**src/rtl/tinyarch_run_ctrl.sv**
```systemverilog
// Host-side run sequencer for one tinyarch core: writes the job operand to data memory,
// starts the core, waits for done (with timeout) and returns the 16-bit result word.
//
// state    | meaning
// ---------+--------------------------------------------------------------
// S_IDLE   | ready for a job; host may offer job_valid
// S_WR_LO  | controller owns data memory, writes operand low byte
// S_WR_HI  | controller owns data memory, writes operand high byte
// S_START  | core_start asserted for START_CYC cycles, memory handed to core
// S_RUN    | core running; timeout counter advances, done accepted from 2nd cycle
// S_RD_LO  | controller owns data memory, captures result low byte
// S_RD_HI  | controller owns data memory, captures result high byte
// S_OUT    | result presented until host handshake
module tinyarch_run_ctrl #(
  parameter logic [7:0]  OPA_LO_ADDR = 8'd4,
  parameter logic [7:0]  RES_LO_ADDR = 8'd6,
  parameter int unsigned START_CYC   = 1,
  parameter int unsigned TMO_W       = 12,
  parameter int unsigned TMO_LIMIT   = 4000
) (
  input  logic        clk,
  input  logic        reset,
  input  logic        job_valid,
  output logic        job_ready,
  input  logic [15:0] job_operand,
  output logic        res_valid,
  input  logic        res_ready,
  output logic [15:0] res_data,
  output logic        res_timeout,
  output logic        busy,
  output logic        core_start,
  input  logic        core_done,
  output logic        dm_sel,
  output logic        dm_wr_en,
  output logic [7:0]  dm_addr,
  output logic [7:0]  dm_wr_data,
  input  logic [7:0]  dm_rd_data
);

  typedef enum logic [2:0] {
    S_IDLE, S_WR_LO, S_WR_HI, S_START, S_RUN, S_RD_LO, S_RD_HI, S_OUT
  } state_t;

  localparam logic [TMO_W-1:0] TMO_LIM_C  = TMO_W'(TMO_LIMIT);
  localparam logic [TMO_W-1:0] START_LAST = TMO_W'(START_CYC - 1);

  state_t            state_q, state_d;
  logic [15:0]       op_q, op_d;
  logic [TMO_W-1:0]  tmo_q, tmo_d, tmo_inc;
  logic [15:0]       res_data_q, res_data_d;
  logic              res_timeout_q, res_timeout_d;
  logic              job_ready_q, job_ready_d;
  logic              busy_q, busy_d;
  logic              res_valid_q, res_valid_d;
  logic              core_start_q, core_start_d;
  logic              dm_sel_q, dm_sel_d;
  logic              dm_wr_en_q, dm_wr_en_d;
  logic [7:0]        dm_addr_q, dm_addr_d;
  logic [7:0]        dm_wr_data_q, dm_wr_data_d;

  assign tmo_inc = tmo_q + TMO_W'(1);

  always_comb begin
    state_d       = state_q;
    op_d          = op_q;
    tmo_d         = tmo_q;
    res_data_d    = res_data_q;
    res_timeout_d = res_timeout_q;
    case (state_q)
      S_IDLE: if (job_valid) begin
        op_d          = job_operand;
        res_timeout_d = 1'b0;
        state_d       = S_WR_LO;
      end
      S_WR_LO: state_d = S_WR_HI;
      S_WR_HI: begin
        tmo_d   = '0;
        state_d = S_START;
      end
      S_START: begin
        if (tmo_q == START_LAST) begin
          tmo_d   = '0;
          state_d = S_RUN;
        end else begin
          tmo_d = tmo_inc;
        end
      end
      S_RUN: begin
        tmo_d = tmo_inc;
        // tmo_q == 0 marks the first RUN cycle, where a leftover done is ignored
        if (core_done && (tmo_q != '0)) begin
          tmo_d   = '0;
          state_d = S_RD_LO;
        end else if (tmo_inc == TMO_LIM_C) begin
          tmo_d         = '0;
          res_timeout_d = 1'b1;
          res_data_d    = 16'h0000;
          state_d       = S_OUT;
        end
      end
      S_RD_LO: begin
        res_data_d[7:0] = dm_rd_data;
        state_d         = S_RD_HI;
      end
      S_RD_HI: begin
        res_data_d[15:8] = dm_rd_data;
        state_d          = S_OUT;
      end
      S_OUT: if (res_ready) state_d = S_IDLE;
      default: state_d = S_IDLE;
    endcase
  end

  // Outputs are decoded from the next state so the registered copies line up with state_q.
  always_comb begin
    job_ready_d  = (state_d == S_IDLE);
    busy_d       = (state_d != S_IDLE);
    res_valid_d  = (state_d == S_OUT);
    core_start_d = (state_d == S_START);
    dm_sel_d     = 1'b0;
    dm_wr_en_d   = 1'b0;
    dm_addr_d    = 8'h00;
    dm_wr_data_d = 8'h00;
    case (state_d)
      S_WR_LO: begin
        dm_sel_d     = 1'b1;
        dm_wr_en_d   = 1'b1;
        dm_addr_d    = OPA_LO_ADDR;
        dm_wr_data_d = op_d[7:0];
      end
      S_WR_HI: begin
        dm_sel_d     = 1'b1;
        dm_wr_en_d   = 1'b1;
        dm_addr_d    = OPA_LO_ADDR + 8'd1;
        dm_wr_data_d = op_d[15:8];
      end
      S_RD_LO: begin
        dm_sel_d  = 1'b1;
        dm_addr_d = RES_LO_ADDR;
      end
      S_RD_HI: begin
        dm_sel_d  = 1'b1;
        dm_addr_d = RES_LO_ADDR + 8'd1;
      end
      default: ;
    endcase
  end

  always_ff @(posedge clk) begin
    if (!reset) begin
      state_q       <= S_IDLE;
      op_q          <= 16'h0000;
      tmo_q         <= '0;
      res_data_q    <= 16'h0000;
      res_timeout_q <= 1'b0;
      job_ready_q   <= 1'b1;
      busy_q        <= 1'b0;
      res_valid_q   <= 1'b0;
      core_start_q  <= 1'b0;
      dm_sel_q      <= 1'b0;
      dm_wr_en_q    <= 1'b0;
      dm_addr_q     <= 8'h00;
      dm_wr_data_q  <= 8'h00;
    end else begin
      state_q       <= state_d;
      op_q          <= op_d;
      tmo_q         <= tmo_d;
      res_data_q    <= res_data_d;
      res_timeout_q <= res_timeout_d;
      job_ready_q   <= job_ready_d;
      busy_q        <= busy_d;
      res_valid_q   <= res_valid_d;
      core_start_q  <= core_start_d;
      dm_sel_q      <= dm_sel_d;
      dm_wr_en_q    <= dm_wr_en_d;
      dm_addr_q     <= dm_addr_d;
      dm_wr_data_q  <= dm_wr_data_d;
    end
  end

  assign job_ready   = job_ready_q;
  assign busy        = busy_q;
  assign res_valid   = res_valid_q;
  assign res_data    = res_data_q;
  assign res_timeout = res_timeout_q;
  assign core_start  = core_start_q;
  assign dm_sel      = dm_sel_q;
  assign dm_wr_en    = dm_wr_en_q;
  assign dm_addr     = dm_addr_q;
  assign dm_wr_data  = dm_wr_data_q;

endmodule

```
**config.mk**
```make
export PLATFORM = ihp-sg13g2
export DESIGN_NAME = tinyarch_run_ctrl
export DESIGN_NICKNAME = d
export VERILOG_FILES = /design/src/rtl/tinyarch_run_ctrl.sv
export SDC_FILE = /design/constraint.sdc
export NUM_CORES = 1
export LEC_CHECK = 0
export BUFFER_PORTS_ARGS = -buffer_cell sg13g2_buf_2
export CORE_ASPECT_RATIO = 1.4
export CORE_MARGIN = 25
export CORE_UTILIZATION = 40
export DETAILED_ROUTE_END_ITERATION = 12
export PLACE_DENSITY_LB_ADDON = 0.08
export SLEW_MARGIN = 20
export SYNTH_ARGS = -nofsm -noshare
export SYNTH_HDL_FRONTEND = slang
export SYNTH_SLANG_ARGS = --single-unit
```
**constraint.sdc**
```tcl
create_clock -name clk -period 2.75 [get_ports clk]
set_clock_uncertainty 0.05 [all_clocks]
set_input_delay 0.4125 -clock clk [delete_from_list [all_inputs] [get_ports clk]]
set_output_delay 0.4125 -clock clk [all_outputs]
set_load 0.05 [all_outputs]
```
## Yosys cells after proc, flatten, opt, wreduce, memory -nomap -nowiden

Index checks and enable logic that the tools add are counted.

- Mux-type cells: 24
- Reduce and logical (&&, ||, !) cells: 15
- $add $sub $neg: 1
- Equality and inequality tests: 17

Operators by type and width:

| operator | number |
|---|---|
| two-way mux 16 bit | 4 |
| one-hot mux 8 bit (2 select lines) | 3 |
| two-way mux 12 bit | 3 |
| one-hot mux 12 bit (3 select lines) | 1 |
| one-hot mux 3 bit (8 select lines) | 1 |
| equality test 3 bit (second input constant) | 7 |
| two-way mux 3 bit | 5 |
| adder 12 x 1 -> 12 bit (second input constant) | 1 |
| equality test 12 bit (second input constant) | 1 |
| equality test 3 x 2 -> 1 bit (second input constant) | 4 |
| logical NOT 12 bit | 1 |
| one-hot mux 3 bit (4 select lines) | 1 |
| nonzero test 12 bit | 1 |
| equality test 3 x 1 -> 1 bit (second input constant) | 2 |
| logical NOT 3 bit | 2 |
| != test 2 bit (second input constant) | 3 |
| AND reduction 3 bit | 2 |
| nonzero test 2 bit | 3 |
| nonzero test 3 bit | 2 |
| two-way mux 1 bit | 5 |
| AND reduction 4 bit | 1 |
| OR reduction 4 bit | 1 |
| one-hot mux 1 bit (2 select lines) | 1 |
| OR reduction 2 bit | 1 |
| logical AND 1 bit | 1 |

- Flip-flop bits (word level): 70
- Logic and storage cells: 71

## Logic depth before layout (Yosys ltp)

Gate-level depths: netlist of the first run.

- Depth in word-level cells: 8
- Depth in mapped cells: 7
- Depth with buffers taken out: 6

## Least setup slack after synthesis of the first run

OpenSTA, ideal clock, no wires.

- Path kind: register to register
- From: register tmo_q[0]
- To: register job_ready_q (netlist: job_ready)
- Buffers on the path: 0
- Stages on the path, launching flop included: 7
- Data arrival time: 1.176 ns
- Path slack: 1.406 ns
- Cells stage by stage: dfrbpq_1 -> nor4_2 -> nand3_1 -> and2_1 -> or2_1 -> a221oi_1 -> a21o_1

- Longest elaborated chain between the ends: 6
- Elaborated cells on any way between the ends: 10

Ends and longest elaborated chain:

| what | RTL line | text |
|---|---|---|
| start, declared | 49 | `logic [TMO_W-1:0] tmo_q, tmo_d, tmo_inc;` |
| start signal, assigned | 167 | `tmo_q <= tmo_d;` |
| adder 12 x 1 -> 12 bit | 61 | `assign tmo_inc = tmo_q + TMO_W'(1);` |
| equality test 12 bit | 94 | `end else if (tmo_inc == TMO_LIM_C) begin` |
| two-way mux 3 bit | 94 |  |
| two-way mux 3 bit | 91 | `if (core_done && (tmo_q != '0)) begin` |
| one-hot mux 3 bit (8 select lines) * | 69 | `case (state_q)` |
| logical NOT 3 bit * | 116 | `job_ready_d = (state_d == S_IDLE);` |
| end signal, assigned | 170 | `job_ready_q <= job_ready_d;` |
| end, declared | 52 | `logic job_ready_q, job_ready_d;` |

Mark *: on every way between the ends. The rest lies on a longest branch, timed or not.
A chain may end at the register's enable or synchronous reset.

## Worst setup path in the final report of the first run

- From: register tmo_q[8]
- To: register job_ready_q (netlist: job_ready)

The elaborated chain is that of the path after synthesis.

==> impl_metrics.sql, run 1 <==
INSERT INTO impl_metrics (metric_group, metric, value, unit) VALUES
('timing', 'max_freq', '0.6421', 'GHz'),
('power_and_ir_drop', 'combPwrFrac', '9.3', '%'),
('timing', 'drv_fanout', '1', ''),
('clock_network', 'cts-root-to-sink-buffers', '2', ''),
('critical_path', 'timing_worst_setup_path_type', 'reg2reg', ''),
('die', 'tapCellCount', '0', ''),
('timing', 'tightestPinTransition', '0.6275', 'ns'),
('synth', 'synth_common_cells', 'sg13g2_dfrbpq_1, sg13g2_nor2_1, sg13g2_a21oi_1, sg13g2_a22oi_1, sg13g2_inv_1', ''),
('timing', 'worst_slew_margin_rel', '74.97', '%'),
('global_routing', 'global_route.overflow_total', '0', ''),
('critical_path', 'critical_path.max_fanout', '6', ''),
('global_routing', 'wire_length_of_the_first_global_routing_pass', '14750', 'um'),
('routing', 'postRouteAntennaNets', '0', ''),
('status', 'failed_checks', 'fanout limit', ''),
('final_layout', 'drive_above_1_share', '20.64', '%'),
('clock_network', 'worst_skew_pair.late_latency', '0.33', 'ns'),
('synth', 'ys_top_cells_by_area', 'sg13g2_dfrbpq_1, sg13g2_nor2_1, sg13g2_a21oi_1', ''),
('timing', 'finalCritPeriodShare', '56.64', '%'),
('clock_network', 'root_buffer', 'sg13g2_buf_4', ''),
('power_and_ir_drop', 'netSwitchingFraction', '18.29', '%'),
('routing', 'vias_per_cell', '5.059', ''),
('synth', 'synth.avg_cell_area', '18.05', 'um2'),
('routing', 'detailedRoute.firstIterationViolations', '123', ''),
('synth', 'synthesis.area', '4783', 'um2'),
('timing', 'maxSlewViolCount', '0', ''),
('job', 'maxCapViolations', '0', ''),
('routing', 'metal4_length', '95', 'um'),
('timing', 'timing.final.hold_violations', '0', ''),
('die', 'die_h', '179.4', 'um'),
('die', 'io_pins', '68', ''),
('routing', 'avgRoutedWirePerCell', '23.57', 'um'),
('synth', 'synth_top_cell_area_share', '58.39', '%'),
('final_layout', 'multi_input_comb_area', '1765', 'um2'),
('placement', 'hpwlAfterDp', '7559', 'um'),
('power_and_ir_drop', 'leakage', '347.8', 'nW'),
('die', 'floorplan.initialDensity', '41.82', '%'),
('synth', 'synth_cell_types', '30', ''),
('final_layout', 'antennaDiodeCount', '0', ''),
('synth', 'yosys.area.top_type', 'sg13g2_dfrbpq_1', ''),
('final_layout', 'fillCellCount', '692', ''),
('timing', 'final_number_of_setup_violating_endpoints', '0', ''),
('timing', 'min_period', '1.557', 'ns'),
('critical_path', 'worst_path_dominant_cell_family', 'simple AND/OR/NAND/NOR gates', ''),
('synth', 'ys_warn_count', '1', ''),
('global_routing', 'initial_antenna_violation_count', '0', ''),
('synth', 'synth_top_flop_cell', 'sg13g2_dfrbpq_1', ''),
('synth', 'post_synth_inst_count', '265', ''),
('routing', 'wirelength', '9595', 'um'),
('synth', 'synth_seq_area_share', '58.39', '%'),
('clock_network', 'cts.repair.resized', '0', ''),
('critical_path', 'worstPathRequired', '2.91', 'ns'),
('power_and_ir_drop', 'sequentialPowerShare', '57.4', '%'),
('routing', 'route.vias.total', '2059', ''),
('routing', 'drt_pass1_iterations', '4', ''),
('timing', 'unrepaired_setup_endpoints_after_global_routing', 'no', ''),
('routing', 'routed-wl-metal3', '3706', 'um'),
('die', 'die_w', '142.4', 'um'),
('critical_path', 'worstPathBufferInverterCount', '0', ''),
('global_routing', 'via_count_of_the_first_global_routing_pass', '2163', ''),
('critical_path', 'data_arrival_at_the_endpoint_of_the_critical_path', '1.72', 'ns'),
('synth', 'cell_with_the_most_instances_after_synthesis', 'sg13g2_dfrbpq_1', ''),
('power_and_ir_drop', 'cellPowerDensity', '332.6', 'nW/um2'),
('critical_path', 'setup.worst_path.end_class', 'flop', ''),
('critical_path', 'cpMaxStageDelayCell', 'sg13g2_nand3_1', ''),
('routing', 'drc_errors', '0', ''),
('power_and_ir_drop', 'net-switching-power', '0.0003756', 'W'),
('power_and_ir_drop', 'peakVddDrop', '2877', 'uV'),
('status', 'run_status', 'finished, violations left', ''),
('power_and_ir_drop', 'clock_power_share', '33.4', '%'),
('power_and_ir_drop', 'internal_power_contribution', '0.001677', 'W'),
('global_routing', 'grt_util_all_layers', '5.583', '%');
-- power groups by stage --
stage	Sequential, W	Clock, W	Combinational (W)
after CTS	0.00118	0.000705	0.000191
final	0.00118	0.000686	0.000190
after floorplan	0.00122	0	0.0000980
after detailed placement	0.00119	0	0.000190
after global placement	0.00119	0	0.000189
after global routing	0.00118	0.000745	0.000209
-- flip-flops by register name, summed over array words and instances (netlist names), 3 cells and up --
| name | cells |
|---|---|
| dm_wr_data | 8 |
| tmo_q | 12 |
| res_data | 16 |
| state_q | 3 |
| dm_addr | 3 |
| op_q | 8 |
-- layout make-up --
cell class,instances,share of cell area [%]
Tie cell,62,7.290
Inverter,17,1.499
Clock inverter,7,0.6173
Clock buffer,17,6.349
Sequential cell,57,45.24
Multi-Input combinational cell,174,28.60
Timing Repair Buffer,73,10.41
-- layer usage --
metal | up-vias | GRT usage (%) | share of wire [%]
Metal1 | 1164 | - | -
Metal2 | 873 | 15.58 | 60
Metal3 | 22 | 7.694 | 39
Metal4 | 0 | 0 | 0.99
Metal5 | - | 0 | 0
-- cells by family (layout without fill, tap and decap cells) --
| kind of cell | after synthesis | in the layout | synth area share, % |
|---|---|---|---|
| buffers and inverters | 32 | 114 | 4.401 |
| AOI/OAI and AO/OA | 56 | 56 | 11.63 |
| and+or+nand+nor | 97 | 97 | 18.21 |
| muxes | 9 | 9 | 3.415 |
| xor gates and xnor gates | 12 | 12 | 3.642 |
| other | 2 | 62 | 0.3035 |
| DFF | 57 | 57 | 58.39 |
-- worst reg2reg max path: cells and delay by family (launching register included) --
family          cells  stage delay, ns
simple gates        4            0.74
compound gates      2            0.43
flops               1            0.22
-- placed cells by master, fill, tap and decap left out, types with 3 or more instances in the layout --
| cell | count |
|---|---|
| sg13g2_inv_1 | 24 |
| sg13g2_a22oi_1 | 17 |
| sg13g2_dfrbpq_1 | 57 |
| sg13g2_buf_8 | 16 |
| sg13g2_tiehi | 57 |
| sg13g2_nand3_1 | 6 |
| sg13g2_xnor2_1 | 5 |
| sg13g2_nor4_2 | 3 |
| sg13g2_nor2b_1 | 6 |
| sg13g2_nand4_1 | 5 |
| sg13g2_tielo | 5 |
| sg13g2_nand2b_1 | 10 |
| sg13g2_a21oi_1 | 23 |
| sg13g2_and2_1 | 16 |
| sg13g2_nand2_1 | 9 |
| sg13g2_mux2_1 | 9 |
| sg13g2_nor3_1 | 5 |
| sg13g2_buf_1 | 11 |
| sg13g2_buf_2 | 62 |
| sg13g2_nor2_1 | 30 |
| sg13g2_o21ai_1 | 12 |
| sg13g2_xor2_1 | 7 |
-- worst paths after layout --
path | from | end | cells after the start
max | tmo_q[8] | job_ready | 6
min | dm_rd_data[7] | res_data[7] | 3
max reg2reg | tmo_q[8] | job_ready | 6
min reg2reg | res_timeout | res_timeout | 2
-- metrics by stage --
step | hold WS [ns] | cell area (um2) | total power [W] | std cells | worst slack (ns)
global route | 0.1936 | 6173 | 0.002133 | 407 | 1.088
floorplan | 0.2671 | 5218 | 0.001320 | 325 | 1.406
finish | 0.2281 | 6173 | 0.002053 | 407 | 1.193
detailed placement | 0.2334 | 5743 | 0.001379 | 383 | 1.211
CTS | 0.2108 | 6173 | 0.002073 | 407 | 1.203
global placement | 0.2313 | 5743 | 0.001378 | 383 | 1.227
Power figures use the tool's default switching activity.
==> run 2, diff against run 1 <==
--- a/config.mk
+++ b/config.mk
@@ -5,6 +5,7 @@
 export SDC_FILE = /design/constraint.sdc
 export NUM_CORES = 1
 export LEC_CHECK = 0
+export ABC_AREA = 1
 export BUFFER_PORTS_ARGS = -buffer_cell sg13g2_buf_2
 export CORE_ASPECT_RATIO = 1.4
 export CORE_MARGIN = 25
==> constraint.sdc (replaced) <==
create_clock -name clk -period 1.3 [get_ports clk]
set_clock_uncertainty 0.05 [all_clocks]
set_input_delay 0.195 -clock clk [delete_from_list [all_inputs] [get_ports clk]]
set_output_delay 0.195 -clock clk [all_outputs]
set_load 0.05 [all_outputs]
==> impl_metrics.sql, run 2 <==
INSERT INTO impl_metrics (metric_group, metric, value, unit) VALUES
('critical_path', 'timing_worst_setup_path_type', 'reg2reg', ''),
('synth', 'yosys.area_share.xor_xnor', '1.202', '%'),
('synth', 'yosys.area.top_type', 'sg13g2_dfrbpq_1', ''),
('clock_network', 'root_buffer', 'sg13g2_buf_4', ''),
('routing', 'drt_pass1_iterations', '4', ''),
('status', 'run_status', 'finished, violations left', ''),
('power_and_ir_drop', 'leakage', '319.3', 'nW'),
('die', 'io_pins', '68', ''),
('routing', 'postRouteAntennaNets', '0', ''),
('clock_network', 'cts-root-to-sink-buffers', '2', ''),
('clock_network', 'cts.clk_slew.worst_paths', '0.03', 'ns'),
('timing', 'worst_slew_margin_rel', '91.40', '%'),
('synth', 'synth_common_cells', 'sg13g2_dfrbpq_1, sg13g2_nor2_1, sg13g2_nand2_1, sg13g2_inv_1, sg13g2_nand2b_1', ''),
('routing', 'vias_per_cell', '4.633', ''),
('placement', 'port_buffer_count', '62', ''),
('critical_path', 'cpMaxStageDelayCell', 'sg13g2_dfrbpq_2', ''),
('synth', 'synth.avg_cell_area', '16.60', 'um2'),
('final_layout', 'antennaDiodeCount', '0', ''),
('final_layout', 'nNetsFinal', '548', ''),
('timing', 'postLayoutSetupSlackWorst', '-0.2844', 'ns'),
('final_layout', 'fillCellCount', '664', ''),
('timing', 'drv_fanout', '1', ''),
('global_routing', 'grt_util_all_layers', '5.794', '%'),
('final_layout', 'largest_reg_flops', '16', ''),
('clock_network', 'cts_buffers', '17', ''),
('placement', 'place_congestion', '0.5392', ''),
('die', 'die_w', '142.9', 'um'),
('timing', 'min_period', '1.584', 'ns'),
('routing', 'drc_errors', '0', ''),
('die', 'core_area', '11840', 'um2'),
('timing', 'maxSlewViolCount', '0', ''),
('synth', 'synthesis.area', '4832', 'um2'),
('timing', 'final_number_of_setup_violating_endpoints', '36', ''),
('job', 'maxCapViolations', '0', ''),
('clock_network', 'cts_sinks', '57', ''),
('synth', 'synth_comb_area_leader', 'simple AND/OR/NAND/NOR gates', ''),
('worst_hold_path', 'min_path_cells', '3', ''),
('synth', 'cell_with_the_most_instances_after_synthesis', 'sg13g2_dfrbpq_1', ''),
('timing', 'unrepaired_setup_endpoints_after_global_routing', 'yes', ''),
('power_and_ir_drop', 'peakVddDrop', '7233', 'uV'),
('timing', 'tightestPinTransition', '0.2157', 'ns'),
('final_layout', 'area_growth_syn_to_layout', '52.50', '%'),
('critical_path', 'cpMostUsedCell', 'sg13g2_nand2_2', ''),
('clock_network', 'tritoncts', 'done', ''),
('timing', 'finalCritPeriodShare', '121.9', '%'),
('placement', 'hpwlAfterDp', '7699', 'um'),
('final_layout', 'most-common-layout-cells', 'sg13g2_buf_1, sg13g2_buf_2, sg13g2_tiehi, sg13g2_dfrbpq_1, sg13g2_nor2_1', ''),
('final_layout', 'drive_above_1_share', '31.07', '%'),
('synth', 'synth_seq_area_share', '57.80', '%'),
('critical_path', 'worstPathRequired', '1.46', 'ns'),
('critical_path', 'data_arrival_at_the_endpoint_of_the_critical_path', '1.74', 'ns'),
('synth', 'synth_top_cell_area_share', '57.80', '%'),
('power_and_ir_drop', 'cellPowerDensity', '637.8', 'nW/um2'),
('routing', 'detailedRoute.firstIterationViolations', '113', ''),
('synth', 'synth_seq_cells', '57', ''),
('die', 'row_count', '34', ''),
('die', 'floorplan.die_area', '25730', 'um2'),
('worst_hold_path', 'holdCritPathClass', 'in2reg', ''),
('synth', 'synth_top_flop_cell', 'sg13g2_dfrbpq_1', ''),
('global_routing', 'global_route.overflow_total', '0', ''),
('clock_network', 'worst_skew_pair.late_latency', '0.33', 'ns'),
('timing', 'max_freq', '0.6311', 'GHz'),
('die', 'die_h', '180.0', 'um'),
('final_layout', 'finish.utilization', '62.21', '%'),
('synth', 'ys_warn_count', '1', ''),
('clock_network', 'ctsHtreeMaxLevel', '4', ''),
('critical_path', 'setup.worst_path.end_class', 'flop', ''),
('synth', 'synthMuxAreaShare', '0', '%'),
('global_routing', 'wire_length_of_the_first_global_routing_pass', '16110', 'um'),
('synth', 'synth_cell_types', '27', ''),
('critical_path', 'critPathMaxStageDelay', '0.20', 'ns'),
('routing', 'route.vias.total', '2460', ''),
('critical_path', 'chain_of_cells_forming_the_critical_path', 'nor4_2 > nand4_1 > buf_2 > nand2_2 > nand2_2 > inv_2 > nand3_1 > nand2_2 > nor2b_2 > nand3_1 > nand3_1 > buf_8 > nand2_2 > a21oi_2', ''),
('global_routing', 'initial_antenna_violation_count', '0', ''),
('global_routing', 'grt_max_degree', '17', ''),
('timing', 'timing.final.hold_violations', '0', ''),
('synth', 'post_synth_inst_count', '291', ''),
('synth', 'ys_top_cells_by_area', 'sg13g2_dfrbpq_1, sg13g2_nor2_1, sg13g2_nand2_1', ''),
('die', 'floorplan.initialDensity', '40.79', '%'),
('routing', 'wirelength', '10360', 'um'),
('placement', 'place.detailed.instances', '474', ''),
('global_routing', 'via_count_of_the_first_global_routing_pass', '2582', ''),
('critical_path', 'worstSetupStartpointType', 'flop', ''),
('routing', 'avgRoutedWirePerCell', '19.52', 'um'),
('status', 'failed_checks', 'fanout limit, setup timing', ''),
('power_and_ir_drop', 'total_power', '0.004699', 'W'),
('critical_path', 'r2r_worst_path_depth', '14', ''),
('synth', 'synth_compound_gate_area_share', '9.306', '%'),
('synth', 'synth_simple_gate_area_share', '26.93', '%'),
('final_layout', 'final_cells', '531', ''),
('die', 'tapCellCount', '0', ''),
('critical_path', 'critical_path.max_fanout', '8', '');
-- run 2: changes by cell type after synthesis, moves of 7 or more --
cell             before  now
sg13g2_nor2_1        30   49
sg13g2_nand2b_1      10   19
sg13g2_and2_1        16    0
sg13g2_nand2_1        9   34
sg13g2_mux2_1         9    0
sg13g2_a22oi_1       17    9
sg13g2_a21oi_2        1    8
sg13g2_xor2_1         7    0
sg13g2_nand2_2        0   18
-- run 2: path summary, 6_finish.rpt --
kind	from	end	slack [ns]
worst max-delay path	tmo_q[3]	res_data[12]	-0.28
worst min-delay path	reset	state_q[1]	0.02
worst max register to register	tmo_q[3]	res_data[12]	-0.28
worst min register to register	res_data[14]	res_data[14]	0.25
-- run 2: cell families (layout without fill, tap and decap cells) --
group	Yosys count	after routing
xor gates and xnor gates	4	4
AOI/OAI and AO/OA	43	43
buffers and inverters	32	212
other	2	62
and+or+nand+nor	153	153
DFF	57	57
-- run 2: through the flow --
step	worst slack (ns)	instance area, um2	hold WS [ns]	TNS (ns)
after floorplan	-0.1842	5278	0.2280	-1.654
after global placement	-0.2363	6349	0.2387	-5.488
after CTS	-0.2250	7259	0.001472	-5.158
final	-0.2844	7368	0.02241	-5.879
after global routing	-0.3873	7368	0.01202	-9.865
after detailed placement	-0.2915	6349	0.2439	-6.953
-- run 2: per-layer routing --
layer | GRT usage, % | wire (um) | part of all wire (%) | up-vias
Metal3 | 8.221 | 4001 | 39 | 35
Metal2 | 15.60 | 6171 | 60 | 1023
Metal4 | 0.05263 | 191 | 1.8 | 0
Metal1 | - | - | - | 1402
Metal5 | 0 | 0 | 0 | -
-- run 2: worst max-delay path, delay by kind of cell, from the launching register on --
family / cells / cell delay [ns]
AND/OR/NAND/NOR: 10 / 0.87
buffers and inverters: 3 / 0.29
flip-flops: 1 / 0.20
AO/OA/AOI/OAI: 1 / 0.05
-- run 2: cell type report --
type / instances / area, um2 / share of cell area (%)
sequential: 57 / 2805 / 38.07
multi-input combinational: 200 / 1952 / 26.50
timing repair buffer: 160 / 1542 / 20.93
tie: 62 / 450.0 / 6.107
clock buffer: 24 / 442.7 / 6.008
inverter: 21 / 137.9 / 1.871
clock inverter: 7 / 38.10 / 0.5171
-- run 2: power by group --
group          total (W)  internal, W  switching [W]
clock            0.00155      0.00100       0.000544
sequential       0.00252      0.00250      0.0000212
combinational   0.000630     0.000266       0.000364
-- run 2: repair_timing --
action                                  4_1_cts  5_1_grt
resized for setup                            27       17
endpoints found under the hold margin        14        5
hold buffers                                 12        4
endpoints found under the setup margin       37       46
setup buffers                                17        4
pin swaps                                    11       10
